--- src/rtl/arm7tdmi_mem_arbiter_pkg.sv ---
// Shared types for the ARM7TDMI memory arbiter.
// Arbiter state encoding and default fetch-starve limit.
package arm7tdmi_mem_arbiter_pkg;

  typedef enum logic [1:0] {
    IDLE  = 2'd0,
    GNT_I = 2'd1,
    GNT_D = 2'd2
  } arb_state_t;

  localparam int STARVE_LIMIT_DEF = 4;

endpackage

--- src/rtl/arm7tdmi_mem_arbiter.sv ---
// Fetch/data arbiter onto a single shared memory port.
// Data wins ties unless a pending fetch has been starved too long.
module arm7tdmi_mem_arbiter
  import arm7tdmi_mem_arbiter_pkg::*;
#(
  parameter int STARVE_LIMIT = STARVE_LIMIT_DEF
) (
  input  logic        clk,
  input  logic        rst_n,
  input  logic [31:0] imem_vaddr,
  input  logic        imem_req,
  input  logic        imem_write,
  input  logic [1:0]  imem_size,
  input  logic [31:0] imem_wdata,
  output logic [31:0] imem_rdata,
  output logic        imem_ready,
  output logic        imem_abort,
  input  logic [31:0] dmem_vaddr,
  input  logic        dmem_req,
  input  logic        dmem_write,
  input  logic [1:0]  dmem_size,
  input  logic [31:0] dmem_wdata,
  input  logic        dmem_lock,
  output logic [31:0] dmem_rdata,
  output logic        dmem_ready,
  output logic        dmem_abort,
  output logic [31:0] bus_addr,
  output logic        bus_req,
  output logic        bus_write,
  output logic [1:0]  bus_size,
  output logic [31:0] bus_wdata,
  input  logic [31:0] bus_rdata,
  input  logic        bus_ready,
  input  logic        bus_abort,
  output logic        grant_d
);

  localparam int CW = $clog2(STARVE_LIMIT + 1);
  localparam logic [CW-1:0] LIMIT = CW'(STARVE_LIMIT);

  arb_state_t    state, state_nxt;
  logic [CW-1:0] starve, starve_nxt;
  logic          starved;
  logic          done;

  assign starved = (starve == LIMIT) && imem_req;
  assign done    = bus_ready | bus_abort;
  assign grant_d = (state == GNT_D);

  // State and starve counter registers.
  always_ff @(posedge clk or negedge rst_n) begin
    if (!rst_n) begin
      state  <= IDLE;
      starve <= '0;
    end else begin
      state  <= state_nxt;
      starve <= starve_nxt;
    end
  end

  // Arbitration decision and grant release.
  always_comb begin
    state_nxt  = state;
    starve_nxt = starve;
    unique case (state)
      IDLE: begin
        if (dmem_req && !starved) begin
          state_nxt = GNT_D;
          if (imem_req && (starve != LIMIT))
            starve_nxt = starve + 1'b1;
        end else if (imem_req) begin
          state_nxt  = GNT_I;
          starve_nxt = '0;
        end
      end
      GNT_I: begin
        if (!imem_req || done)
          state_nxt = IDLE;
      end
      GNT_D: begin
        if (!dmem_req)
          state_nxt = IDLE;
        else if (done && !dmem_lock)
          state_nxt = IDLE;
      end
      default: state_nxt = IDLE;
    endcase
  end

  // Route the granted side onto the bus and the bus response back.
  always_comb begin
    bus_addr   = '0;
    bus_req    = 1'b0;
    bus_write  = 1'b0;
    bus_size   = '0;
    bus_wdata  = '0;
    imem_rdata = '0;
    imem_ready = 1'b0;
    imem_abort = 1'b0;
    dmem_rdata = '0;
    dmem_ready = 1'b0;
    dmem_abort = 1'b0;
    unique case (state)
      GNT_I: begin
        bus_addr   = imem_vaddr;
        bus_req    = imem_req;
        bus_write  = imem_write;
        bus_size   = imem_size;
        bus_wdata  = imem_wdata;
        imem_rdata = bus_rdata;
        imem_ready = bus_ready;
        imem_abort = bus_abort;
      end
      GNT_D: begin
        bus_addr   = dmem_vaddr;
        bus_req    = dmem_req;
        bus_write  = dmem_write;
        bus_size   = dmem_size;
        bus_wdata  = dmem_wdata;
        dmem_rdata = bus_rdata;
        dmem_ready = bus_ready;
        dmem_abort = bus_abort;
      end
      default: ;
    endcase
  end

endmodule

--- config.mk ---
export PLATFORM = asap7
export DESIGN_NAME = arm7tdmi_mem_arbiter
export DESIGN_NICKNAME = d
export VERILOG_FILES = /design/src/rtl/arm7tdmi_mem_arbiter_pkg.sv /design/src/rtl/arm7tdmi_mem_arbiter.sv
export SDC_FILE = /design/constraint.sdc
export NUM_CORES = 1
export LEC_CHECK = 0
export ABC_CLOCK_PERIOD_IN_PS = 250
export BUFFER_PORTS_ARGS = -buffer_cell BUFx2_ASAP7_75t_R
export CAP_MARGIN = 20
export CORE_MARGIN = 1
export CORE_UTILIZATION = 32
export CORNER = BC
export CTS_CLUSTER_SIZE = 20
export DETAILED_ROUTE_END_ITERATION = 8
export PLACE_DENSITY = 0.9
export SYNTH_ARGS = -nofsm -noshare
export SYNTH_HDL_FRONTEND = slang
export SYNTH_SLANG_ARGS = --single-unit
export TNS_END_PERCENT = 30
--- constraint.sdc ---
# times in ps, capacitances in fF
create_clock -name clk -period 250 [get_ports clk]
set_input_delay 25 -clock clk [delete_from_list [all_inputs] [get_ports clk]]
set_output_delay 25 -clock clk [all_outputs]
set_load 1 [all_outputs]
==> metrics.cfg, run 1 <==
[sta]
fin_tns_setup_ps = 0
hold_ws_ps = 3.44
finalSetupViolCount = 0
period_minus_slack_ps = 213
grt_setup_unrepaired = no
finalMaxSlewViolations = 0
relSlewSlack_pct = 69.8
fmax_ghz = 4.69
worst_pin_slew_ps = 96.5
fin_skew_ps = 1.35
hold_viol_final = 0
fin_crit_sh_pct = 85.4

[power_and_ir_drop]
power.internal_mw = 0.388
power_leakage_nw = 26.2
p_sw_mw = 0.303
p_seq_share_pct = 7.8
combPwrFrac_pct = 87.3
powerDensity_nw_per_um2 = 15300
power.total_mw = 0.691
pwr-share-clk_pct = 4.9
netSwitchingFraction_pct = 43.9
peakVddDrop_uv = 5980

[placement]
dp_hpwl_microns = 1180
dpl.cell_count = 549
port_buffers = 309
place_area_sq_um = 44.8
globalplace.congestion = 0.630

[route]
m2_length_microns = 373
vias = 3740
finalWirelength_microns = 1360
wire_per_inst_microns = 2.45
wl_m3_microns = 543
first_iter_violations = 142
vias_per_cell = 6.75
ant_nets = 0
m4_length_microns = 227
drcViolationCount = 0
dr.pass1.iters = 3

[floorplan]
io_pins = 310
coreArea_sq_um = 67.8
dieArea_sq_um = 109
fp.dieW_microns = 10.4
num_rows = 30
die_h_microns = 10.4
start_util_pct = 33.5

[global_route]
grt_pass1_vias = 3517
gr-total-overflow = 0
use_m4_pct = 8.87
grt_pass1_wl_microns = 1940
m3_usage_pct = 23.9
busiest_layer = M2
grtUsagem2_pct = 25.3
grt_usage_pct = 14.1
grt_max_degree = 71

[cts]
clk_pin_slew_worst_paths_ps = 10
post-cts-setup-buffers = 0
cts_tree = built
numCtsBuffers = 3
clockBufferDepth = 2
cts_sinks = 5
holdBufCountCts = 1
cts_root_buf = BUFx2
insertion_delay_ps = 27
cts-htree-levels = 1
postCtsResizedCells = 0

[worst_setup_path]
path_class = reg -> out
timing.rr.start = state[0]
r2r_slack_ps = 73
crit_fanout = 70
end_kind = output pin
cp-start-kind = flip-flop
worstRegToRegCells = 4
reg2reg_to = starve[2]
critical_path_arrival_ps = 188
worstPathRequired_ps = 225

[yosys]
synth_top_area_share_pct = 27.7
synth.area.top_cells = AO22x1 28%, AND3x1 27%, AO22x2 13%
synth_cell_types = 26
yosysWarnings = 1
synth_commonest_cells = 69 x AND3x1, 48 x AO22x1, 20 x AO22x2
syn-cell-area_sq_um = 22.7
synth_flop_cell = DFFASRHQNx1
avgSynthCellArea_sq_um = 0.114
ys_seq_area_share_pct = 8.35
netlist.top_cell.by_area = AO22x1
synthArstFlopShare_pct = 100
synth-seq-cells = 5
synth_most_common_cell = AND3x1
syn_inst = 199

[cells_and_area]
nNetsFinal = 668
final_cells = 554
diodes = 0
postLayoutCellArea_sq_um = 45.2
final_layout_size_suffix_gt1_share_pct = 71.1
n_fill_cell = 377
area_growth_syn_to_layout_pct = 99.1

[outcome]
status = completed

[run]
cap_violations = 0

[min_path]
holdCritPathClass = in -> async

## kinds of logic after synthesis
group                  after synthesis  share of synthesized area (%)
buffers and inverters               35                           13.7
other                                1                          0.193
AO/OA/AOI/OAI                       78                           45.9
AND/OR/NAND/NOR                     80                           31.9
flip-flops                           5                           8.35
## cell type report
class | instances | area, sq um | area share (%)
Sequential cell | 5 | 1.90 | 4.19
Timing Repair Buffer | 315 | 23.0 | 51.0
Tap cell | 60 | 1.75 | 3.87
Clock buffer | 4 | 0.292 | 0.645
Tie cell | 5 | 0.219 | 0.484
Multi-Input combinational cell | 158 | 17.6 | 39.0
Inverter | 7 | 0.365 | 0.806
## how the worst max path moves through the flow
stage | startpoint | to | slack, ps | depth (start not counted)
floorplan | state[0] | bus_addr[10] | 89 | 5
global placement | state[0] | bus_wdata[16] | 73 | 4
detailed placement | state[0] | bus_addr[29] | 74 | 4
CTS | state[0] | bus_addr[29] | 44 | 4
global route | state[1] | bus_wdata[16] | 32 | 4
finish | state[0] | bus_wdata[31] | 37 | 3
## flip-flops by register name (all words and copies together) (netlist names)
name	cells
state	2
starve	3
## through the flow
| step | setup slack [ps] | util (%) |
|---|---|---|
| final | 36.6 | 66.7 |
| after global routing | 32.4 | 66.7 |
| after CTS | 43.9 | 66.7 |
| after detailed placement | 73.7 | 66.1 |
| after global placement | 72.9 | 66.1 |
| after floorplan | 88.5 | - |
## cells in the final DEF (no fill, tap or decap), drive strengths merged, types with 2 or more instances in the layout
master | netlist | routed
BUF | 28 | 319
AND3 | 69 | 69
AO22 | 68 | 68
INV | 7 | 7
DFFASRHQN | 5 | 5
TIEHI | 1 | 5
AND2 | 5 | 5
OAI21 | 3 | 3
AO21 | 3 | 3
OA211 | 2 | 2
## critical path: stages (launching register included)
cell	delay (ps)
DFFASRHQNx1	56
AND2x4	39
AO22x1	31
BUFx2	15
## per-layer routing
layer | up-vias | share of wire [%]
M7 | - | 0
M6 | 0 | 0
M5 | 0 | 16
M4 | 196 | 17
M3 | 443 | 40
M2 | 1729 | 27
M1 | 1372 | -
## power by group through the flow
stage | sequential (mW) | clock, mW | combinational [mW]
after detailed placement | 0.0540 | 0 | 0.600
after floorplan | 0.0543 | 0 | 0.370
after CTS | 0.0536 | 0.0340 | 0.601
after global routing | 0.0545 | 0.0359 | 0.625
after global placement | 0.0537 | 0 | 0.595
final | 0.0537 | 0.0341 | 0.603
Note: power is estimated with default switching activity, not from simulation.
==> run 2: changes to the inputs <==
--- a/config.mk
+++ b/config.mk
@@ -8,12 +8,13 @@
 export ABC_CLOCK_PERIOD_IN_PS = 250
 export BUFFER_PORTS_ARGS = -buffer_cell BUFx2_ASAP7_75t_R
 export CAP_MARGIN = 20
-export CORE_MARGIN = 1
-export CORE_UTILIZATION = 32
+export CORE_AREA = 1 1 9.7 9.9
 export CORNER = BC
+export CTS_BUF_LIST = BUFx8_ASAP7_75t_R
 export CTS_CLUSTER_SIZE = 20
 export DETAILED_ROUTE_END_ITERATION = 8
-export PLACE_DENSITY = 0.9
+export DIE_AREA = 0 0 10.7 10.9
+export PLACE_DENSITY = 0.86
 export SYNTH_ARGS = -nofsm -noshare
 export SYNTH_HDL_FRONTEND = slang
 export SYNTH_SLANG_ARGS = --single-unit
==> run 2 against run 1 <==
Critical path depth up 1. Hold slack worse by 1.9 ps. Sequential cell count unchanged. Via count down 1.9%. Critical endpoint unchanged. Combinational power down 1%. Final cell count up 0.54%. Sequential share of layout area about the same. Highest routed layer unchanged. Core utilization down 5.7 points.
==> metrics.cfg, run 2 (same netlist as run 1, synthesis figures left out) <==
[outcome]
status = completed

[run]
cap_violations = 0  ; unchanged

[worst_setup_path]
crit_fanout = 70  ; unchanged
worstPathRequired_ps = 225  ; about the same
crit_family = flip-flops
slowest_delay_ps = 49  ; -7 ps
critical_path_arrival_ps = 192  ; +4 ps
end_kind = output pin
path_class = reg -> out
cp_slowest_cell = DFFASRHQNx1
path_buf_inv = 2  ; +1
crit_path_cell_trace = INVx2 > AND2x4 > AO22x1 > BUFx2
cp-start-kind = flip-flop

[cells_and_area]
layout_commonest_cell = BUFx2
area_growth_syn_to_layout_pct = 100
final_layout_size_suffix_gt1_share_pct = 70.8  ; -0.26 points
top_regs = starve (3), state (2)
nNetsFinal = 667  ; -0.15%
n_fill_cell = 431  ; +14%
final_cell_mix = 310 x BUFx2, 69 x AND3x1, 48 x AO22x1, 20 x AO22x2, 6 x INVx1
utilization_pct = 61.0  ; -5.7 points
regMostFlops = starve
diodes = 0  ; unchanged
largest_reg_flops = 3  ; unchanged

[cts]
cts-htree-levels = 1  ; unchanged
cts_root_buf = BUFx8
clockBufferDepth = 2  ; unchanged
numCtsBuffers = 3  ; unchanged
clk_pin_slew_worst_paths_ps = 7  ; -3 ps
cts_sinks = 5  ; unchanged
cts_tree = built
insertion_delay_ps = 31  ; +4 ps

[route]
m4_length_microns = 276  ; +22%
vias = 3670  ; -1.9%
finalWirelength_microns = 1250  ; -7.8%
ant_nets = 0  ; unchanged
wl_m3_microns = 467  ; -14%
drcViolationCount = 0  ; unchanged
dr.pass1.iters = 4  ; +1
wire_per_inst_microns = 2.25  ; -8.3%
first_iter_violations = 127  ; -11%
m2_length_microns = 349  ; -6.4%
vias_per_cell = 6.59  ; -2.4%

[sta]
worst_pin_slew_ps = 96.9  ; +0.344 ps
fin_skew_ps = 0.389  ; -0.961 ps
period_minus_slack_ps = 217  ; +4.11 ps
fin_crit_sh_pct = 87.0  ; +1.6 points
finalSetupViolCount = 0  ; unchanged
relSlewSlack_pct = 69.7  ; -0.11 points
hold_viol_final = 0  ; unchanged
fin_tns_setup_ps = 0  ; unchanged
grt_setup_unrepaired = no
fmax_ghz = 4.60  ; -1.9%
finalMaxSlewViolations = 0  ; unchanged

[global_route]
grt_max_degree = 71  ; unchanged
gr-total-overflow = 0  ; unchanged
busiest_layer = M2
m3_usage_pct = 19.8  ; -4.1 points
grt_usage_pct = 12.2  ; -1.9 points
grt_pass1_vias = 3408  ; -3.1%
grt_pass1_wl_microns = 1810  ; -6.5%
use_m4_pct = 9.39  ; +0.52 points
grtUsagem2_pct = 22.3  ; -2.9 points

[power_and_ir_drop]
powerDensity_nw_per_um2 = 15800  ; +3.5%
peakVddDrop_uv = 5580  ; -6.7%
power_leakage_nw = 26.4  ; +0.76%

[floorplan]
dieArea_sq_um = 117  ; +7.4%
start_util_pct = 30.4  ; -3.1 points
fp.dieW_microns = 10.7  ; +2.7%
die_h_microns = 10.9  ; +4.6%
num_rows = 32  ; +6.7%
coreArea_sq_um = 74.6  ; +10%
io_pins = 310  ; unchanged

[placement]
dp_hpwl_microns = 1080  ; -8.6%
globalplace.congestion = 0.598  ; -5.0%
port_buffers = 309  ; unchanged

[min_path]
holdCritPathClass = in -> async

-- run 2: layer usage --
layer  share of wire, %  vias to the layer above
M7                    0                        -
M6                    0                        0
M5                   13                        0
M4                   22                      153
M3                   37                      454
M2                   28                     1693
M1                    -                     1370
-- run 2: final timing paths --
kind                                start            end  slack, ps  cells past startpoint
worst max register to register   state[1]      starve[2]         71                      4
min in group clk                 dmem_req       state[1]         15                      2
worst min-delay path                rst_n      starve[1]          2                      2
worst min register to register  starve[1]      starve[1]         59                      2
worst max-delay path             state[1]  bus_wdata[31]         33                      4
max in group asynchronous           rst_n       state[1]        239                      2
-- run 2: cell type report --
type / instances / area (sq um) / share of cell area, %
clock inverter: 1 / 0.0437 / 0.0961
multi-input combinational: 158 / 17.6 / 38.8
sequential: 5 / 1.90 / 4.17
inverter: 7 / 0.365 / 0.801
timing repair buffer: 314 / 22.9 / 50.4
clock buffer: 3 / 0.525 / 1.15
tap: 64 / 1.87 / 4.10
tie: 5 / 0.219 / 0.481
-- run 2: power breakdown --
part	internal [mW]	total [mW]	switching, mW
Sequential	0.0403	0.0538	0.0135
Clock	0.0548	0.0689	0.0141
Combinational	0.325	0.597	0.272
Total	0.420	0.720	0.300
-- run 2: worst reg2reg max path, delay by kind of cell, from the launching register on --
kind | cells | stage delay [ps]
buffers and inverters | 2 | 47
DFF | 1 | 49
AOI/OAI and AO/OA | 2 | 70
-- run 2: timing repair --
| action | 4_1_cts | 5_1_grt |
|---|---|---|
| resized for setup | 0 | 0 |
| endpoints found under the hold margin | 5 | 0 |
| hold buffers | 1 | 0 |
| setup buffers | 0 | 0 |
-- run 2: through the flow --
stage	hold WS, ps	instance area [sq um]	setup slack, ps	instances	power [mW]
6_report	1.54	45.5	32.5	557	0.720
3_3_place_gp	25.4	44.9	70.4	552	0.644
2_1_floorplan	8.10	22.9	88.5	203	0.424
3_5_place_dp	25.9	44.9	68.8	552	0.649
5_1_grt	3.05	45.5	29.5	557	0.749
4_1_cts	1.61	45.5	42.3	557	0.720
==> run 3: changes to the inputs <==
--- a/config.mk
+++ b/config.mk
@@ -5,16 +5,16 @@
 export SDC_FILE = /design/constraint.sdc
 export NUM_CORES = 1
 export LEC_CHECK = 0
-export ABC_CLOCK_PERIOD_IN_PS = 250
+export ABC_CLOCK_PERIOD_IN_PS = 200
 export BUFFER_PORTS_ARGS = -buffer_cell BUFx2_ASAP7_75t_R
 export CAP_MARGIN = 20
-export CORE_AREA = 1 1 9.7 9.9
+export CORE_MARGIN = 1
+export CORE_UTILIZATION = 27
 export CORNER = BC
 export CTS_BUF_LIST = BUFx8_ASAP7_75t_R
 export CTS_CLUSTER_SIZE = 20
 export DETAILED_ROUTE_END_ITERATION = 8
-export DIE_AREA = 0 0 10.7 10.9
-export PLACE_DENSITY = 0.86
+export PLACE_DENSITY = 0.81
 export SYNTH_ARGS = -nofsm -noshare
 export SYNTH_HDL_FRONTEND = slang
 export SYNTH_SLANG_ARGS = --single-unit
==> constraint.sdc (replaced) <==
# times in ps, capacitances in fF
create_clock -name clk -period 200 [get_ports clk]
set_input_delay 20 -clock clk [delete_from_list [all_inputs] [get_ports clk]]
set_output_delay 20 -clock clk [all_outputs]
set_load 1 [all_outputs]
==> run 3 against run 2 <==
Setup slack lost 31 ps. Critical path depth is the same. Hold slack gained 6.4 ps. First-iteration DRC count shrank 13%. Sequential power grew 19%. Total power grew 28%. Final cell count grew 1.4%. Combinational power grew 30%. Critical path type unchanged. Critical endpoint is now bus_wdata[1].
==> metrics.cfg, run 3 (same netlist as run 1, synthesis figures left out) <==
[route]
drcViolationCount = 0  ; unchanged
vias = 3664  ; -0.16%
vias_per_cell = 6.48  ; -1.6%
wire_per_inst_microns = 2.23  ; -0.79%
first_iter_violations = 111  ; -13%
ant_nets = 0  ; unchanged
finalWirelength_microns = 1260  ; +0.64%
dr.pass1.iters = 4  ; unchanged

[power_and_ir_drop]
power_leakage_nw = 27.4  ; +3.6%
power.total_mw = 0.923  ; +28%
powerDensity_nw_per_um2 = 19900  ; +26%
peakVddDrop_uv = 5580  ; about the same

[worst_setup_path]
critical_path_arrival_ps = 178  ; -14 ps
slowest_delay_ps = 40  ; -8 ps
path_class = reg -> out
crit_path_cell_trace = BUFx6f > AND2x6 > AO22x2 > BUFx2
crit_fanout = 70  ; unchanged
worstPathRequired_ps = 180  ; -45 ps
cp-start-kind = flip-flop
crit_family = flip-flops
cp_slowest_cell = DFFASRHQNx1
path_buf_inv = 2  ; unchanged
end_kind = output pin

[global_route]
gr-total-overflow = 0  ; unchanged
grt_max_degree = 71  ; unchanged
grtUsagem2_pct = 20.4  ; -1.9 points
grt_pass1_vias = 3509  ; +3.0%
busiest_layer = M2
m3_usage_pct = 20.0  ; +0.12 points
grt_usage_pct = 11.2  ; -1.0 points
grt_pass1_wl_microns = 1790  ; -1.3%
use_m4_pct = 8.38  ; -1.0 points

[sta]
worst_pin_slew_ps = 72.0  ; -24.9 ps
finalSetupViolCount = 0  ; unchanged
fin_tns_setup_ps = 0  ; unchanged
fin_skew_ps = 0.421  ; +0.0321 ps
finalMaxSlewViolations = 0  ; unchanged
period_minus_slack_ps = 198
hold_viol_final = 0  ; unchanged
fin_crit_sh_pct = 99.0
fmax_ghz = 5.05
relSlewSlack_pct = 77.5  ; +7.8 points
grt_setup_unrepaired = no

[cells_and_area]
largest_reg_flops = 3  ; unchanged
regMostFlops = starve
postLayoutCellArea_sq_um = 46.3  ; +1.9%
nNetsFinal = 673  ; +0.90%
final_cell_mix = 311 x BUFx2, 69 x AND3x1, 43 x AO22x1, 25 x AO22x2
diodes = 0  ; unchanged
final_layout_size_suffix_gt1_share_pct = 72.1  ; +1.4 points
top_regs = starve (3), state (2)
layout_commonest_cell = BUFx2
area_growth_syn_to_layout_pct = 104
n_fill_cell = 455  ; +5.6%

[placement]
dp_hpwl_microns = 1080  ; +0.21%
port_buffers = 309  ; unchanged
place_area_sq_um = 45.0  ; +0.32%
globalplace.congestion = 0.622  ; +4.0%

[floorplan]
start_util_pct = 27.9  ; -2.5 points
fp.dieW_microns = 11.2  ; +4.4%
coreArea_sq_um = 81.3  ; +8.9%
die_h_microns = 11.2  ; +2.5%
dieArea_sq_um = 125  ; +7.0%
num_rows = 33  ; +3.1%
io_pins = 310  ; unchanged

[cts]
clockBufferDepth = 2  ; unchanged
numCtsBuffers = 3  ; unchanged
insertion_delay_ps = 31  ; about the same
cts-htree-levels = 1  ; unchanged
cts_root_buf = BUFx8
cts_sinks = 5  ; unchanged
cts_tree = built
clk_pin_slew_worst_paths_ps = 7  ; about the same

[outcome]
status = completed

[run]
cap_violations = 0  ; unchanged

[min_path]
holdCritPathClass = in -> async

run 3: cell types whose count changed in the layout (fill, tap and decap cells not counted), sizes merged:
cell	before	now
AND2	5	6
BUF	317	322
run 3: final timing paths:
path                                end  slack, ps  startpoint  cells past startpoint
setup / recovery           bus_wdata[1]          2    state[0]                      4
hold / removal                 state[0]          8       rst_n                      3
setup reg to reg              starve[2]         22    state[1]                      5
hold reg to reg               starve[1]         59   starve[1]                      2
max in group asynchronous      state[1]        183       rst_n                      3
min in group clk               state[1]         11    dmem_req                      2
run 3: cell type report:
type	instances	area [sq um]	area share (%)
sequential	5	1.90	4.09
multi-input combinational	159	17.9	38.7
inverter	7	0.365	0.786
clock inverter	1	0.0437	0.0944
tap	66	1.92	4.15
timing repair buffer	319	23.5	50.6
clock buffer	3	0.525	1.13
tie	5	0.219	0.472
run 3: per-layer routing:
metal / vias to the layer above / routed length [microns]
M7: - / 0
M6: 0 / 0
M5: 0 / 150
M4: 144 / 254
M3: 417 / 492
M2: 1720 / 364
M1: 1383 / -
run 3: where the power goes:
part | internal, mW | total (mW) | switching (mW)
logic | 0.424 | 0.774 | 0.349
clock network | 0.0685 | 0.0854 | 0.0169
registers | 0.0503 | 0.0641 | 0.0138
total | 0.543 | 0.923 | 0.380
run 3: timing repair:
| action | 4_1_cts | 5_1_grt |
|---|---|---|
| cloned | 0 | 1 |
| setup endpoints to repair | 129 | 74 |
| gates resized for setup | 2 | 6 |
| endpoints found under the hold margin | 5 | 0 |
| setup buffers | 1 | 2 |
| pin swaps | 0 | 1 |
| hold buffers | 2 | 0 |
run 3: tightest hold or removal path, stage by stage:
cell	delay (ps)
BUFx2	10
BUFx2	11
BUFx2	17
run 3: stage by stage:
| step | worst slack (ps) | cells | hold WS [ps] | utilization [%] |
|---|---|---|---|---|
| after floorplan | 43.5 | 203 | 3.10 | - |
| after global placement | 23.7 | 555 | 20.8 | 55.4 |
| after detailed placement | 21.2 | 555 | 20.9 | 55.4 |
| after CTS | 3.98 | 562 | 8.07 | 56.5 |
| after global routing | 2.99 | 565 | 9.33 | 57.0 |
| final | 2.00 | 565 | 7.95 | 57.0 |
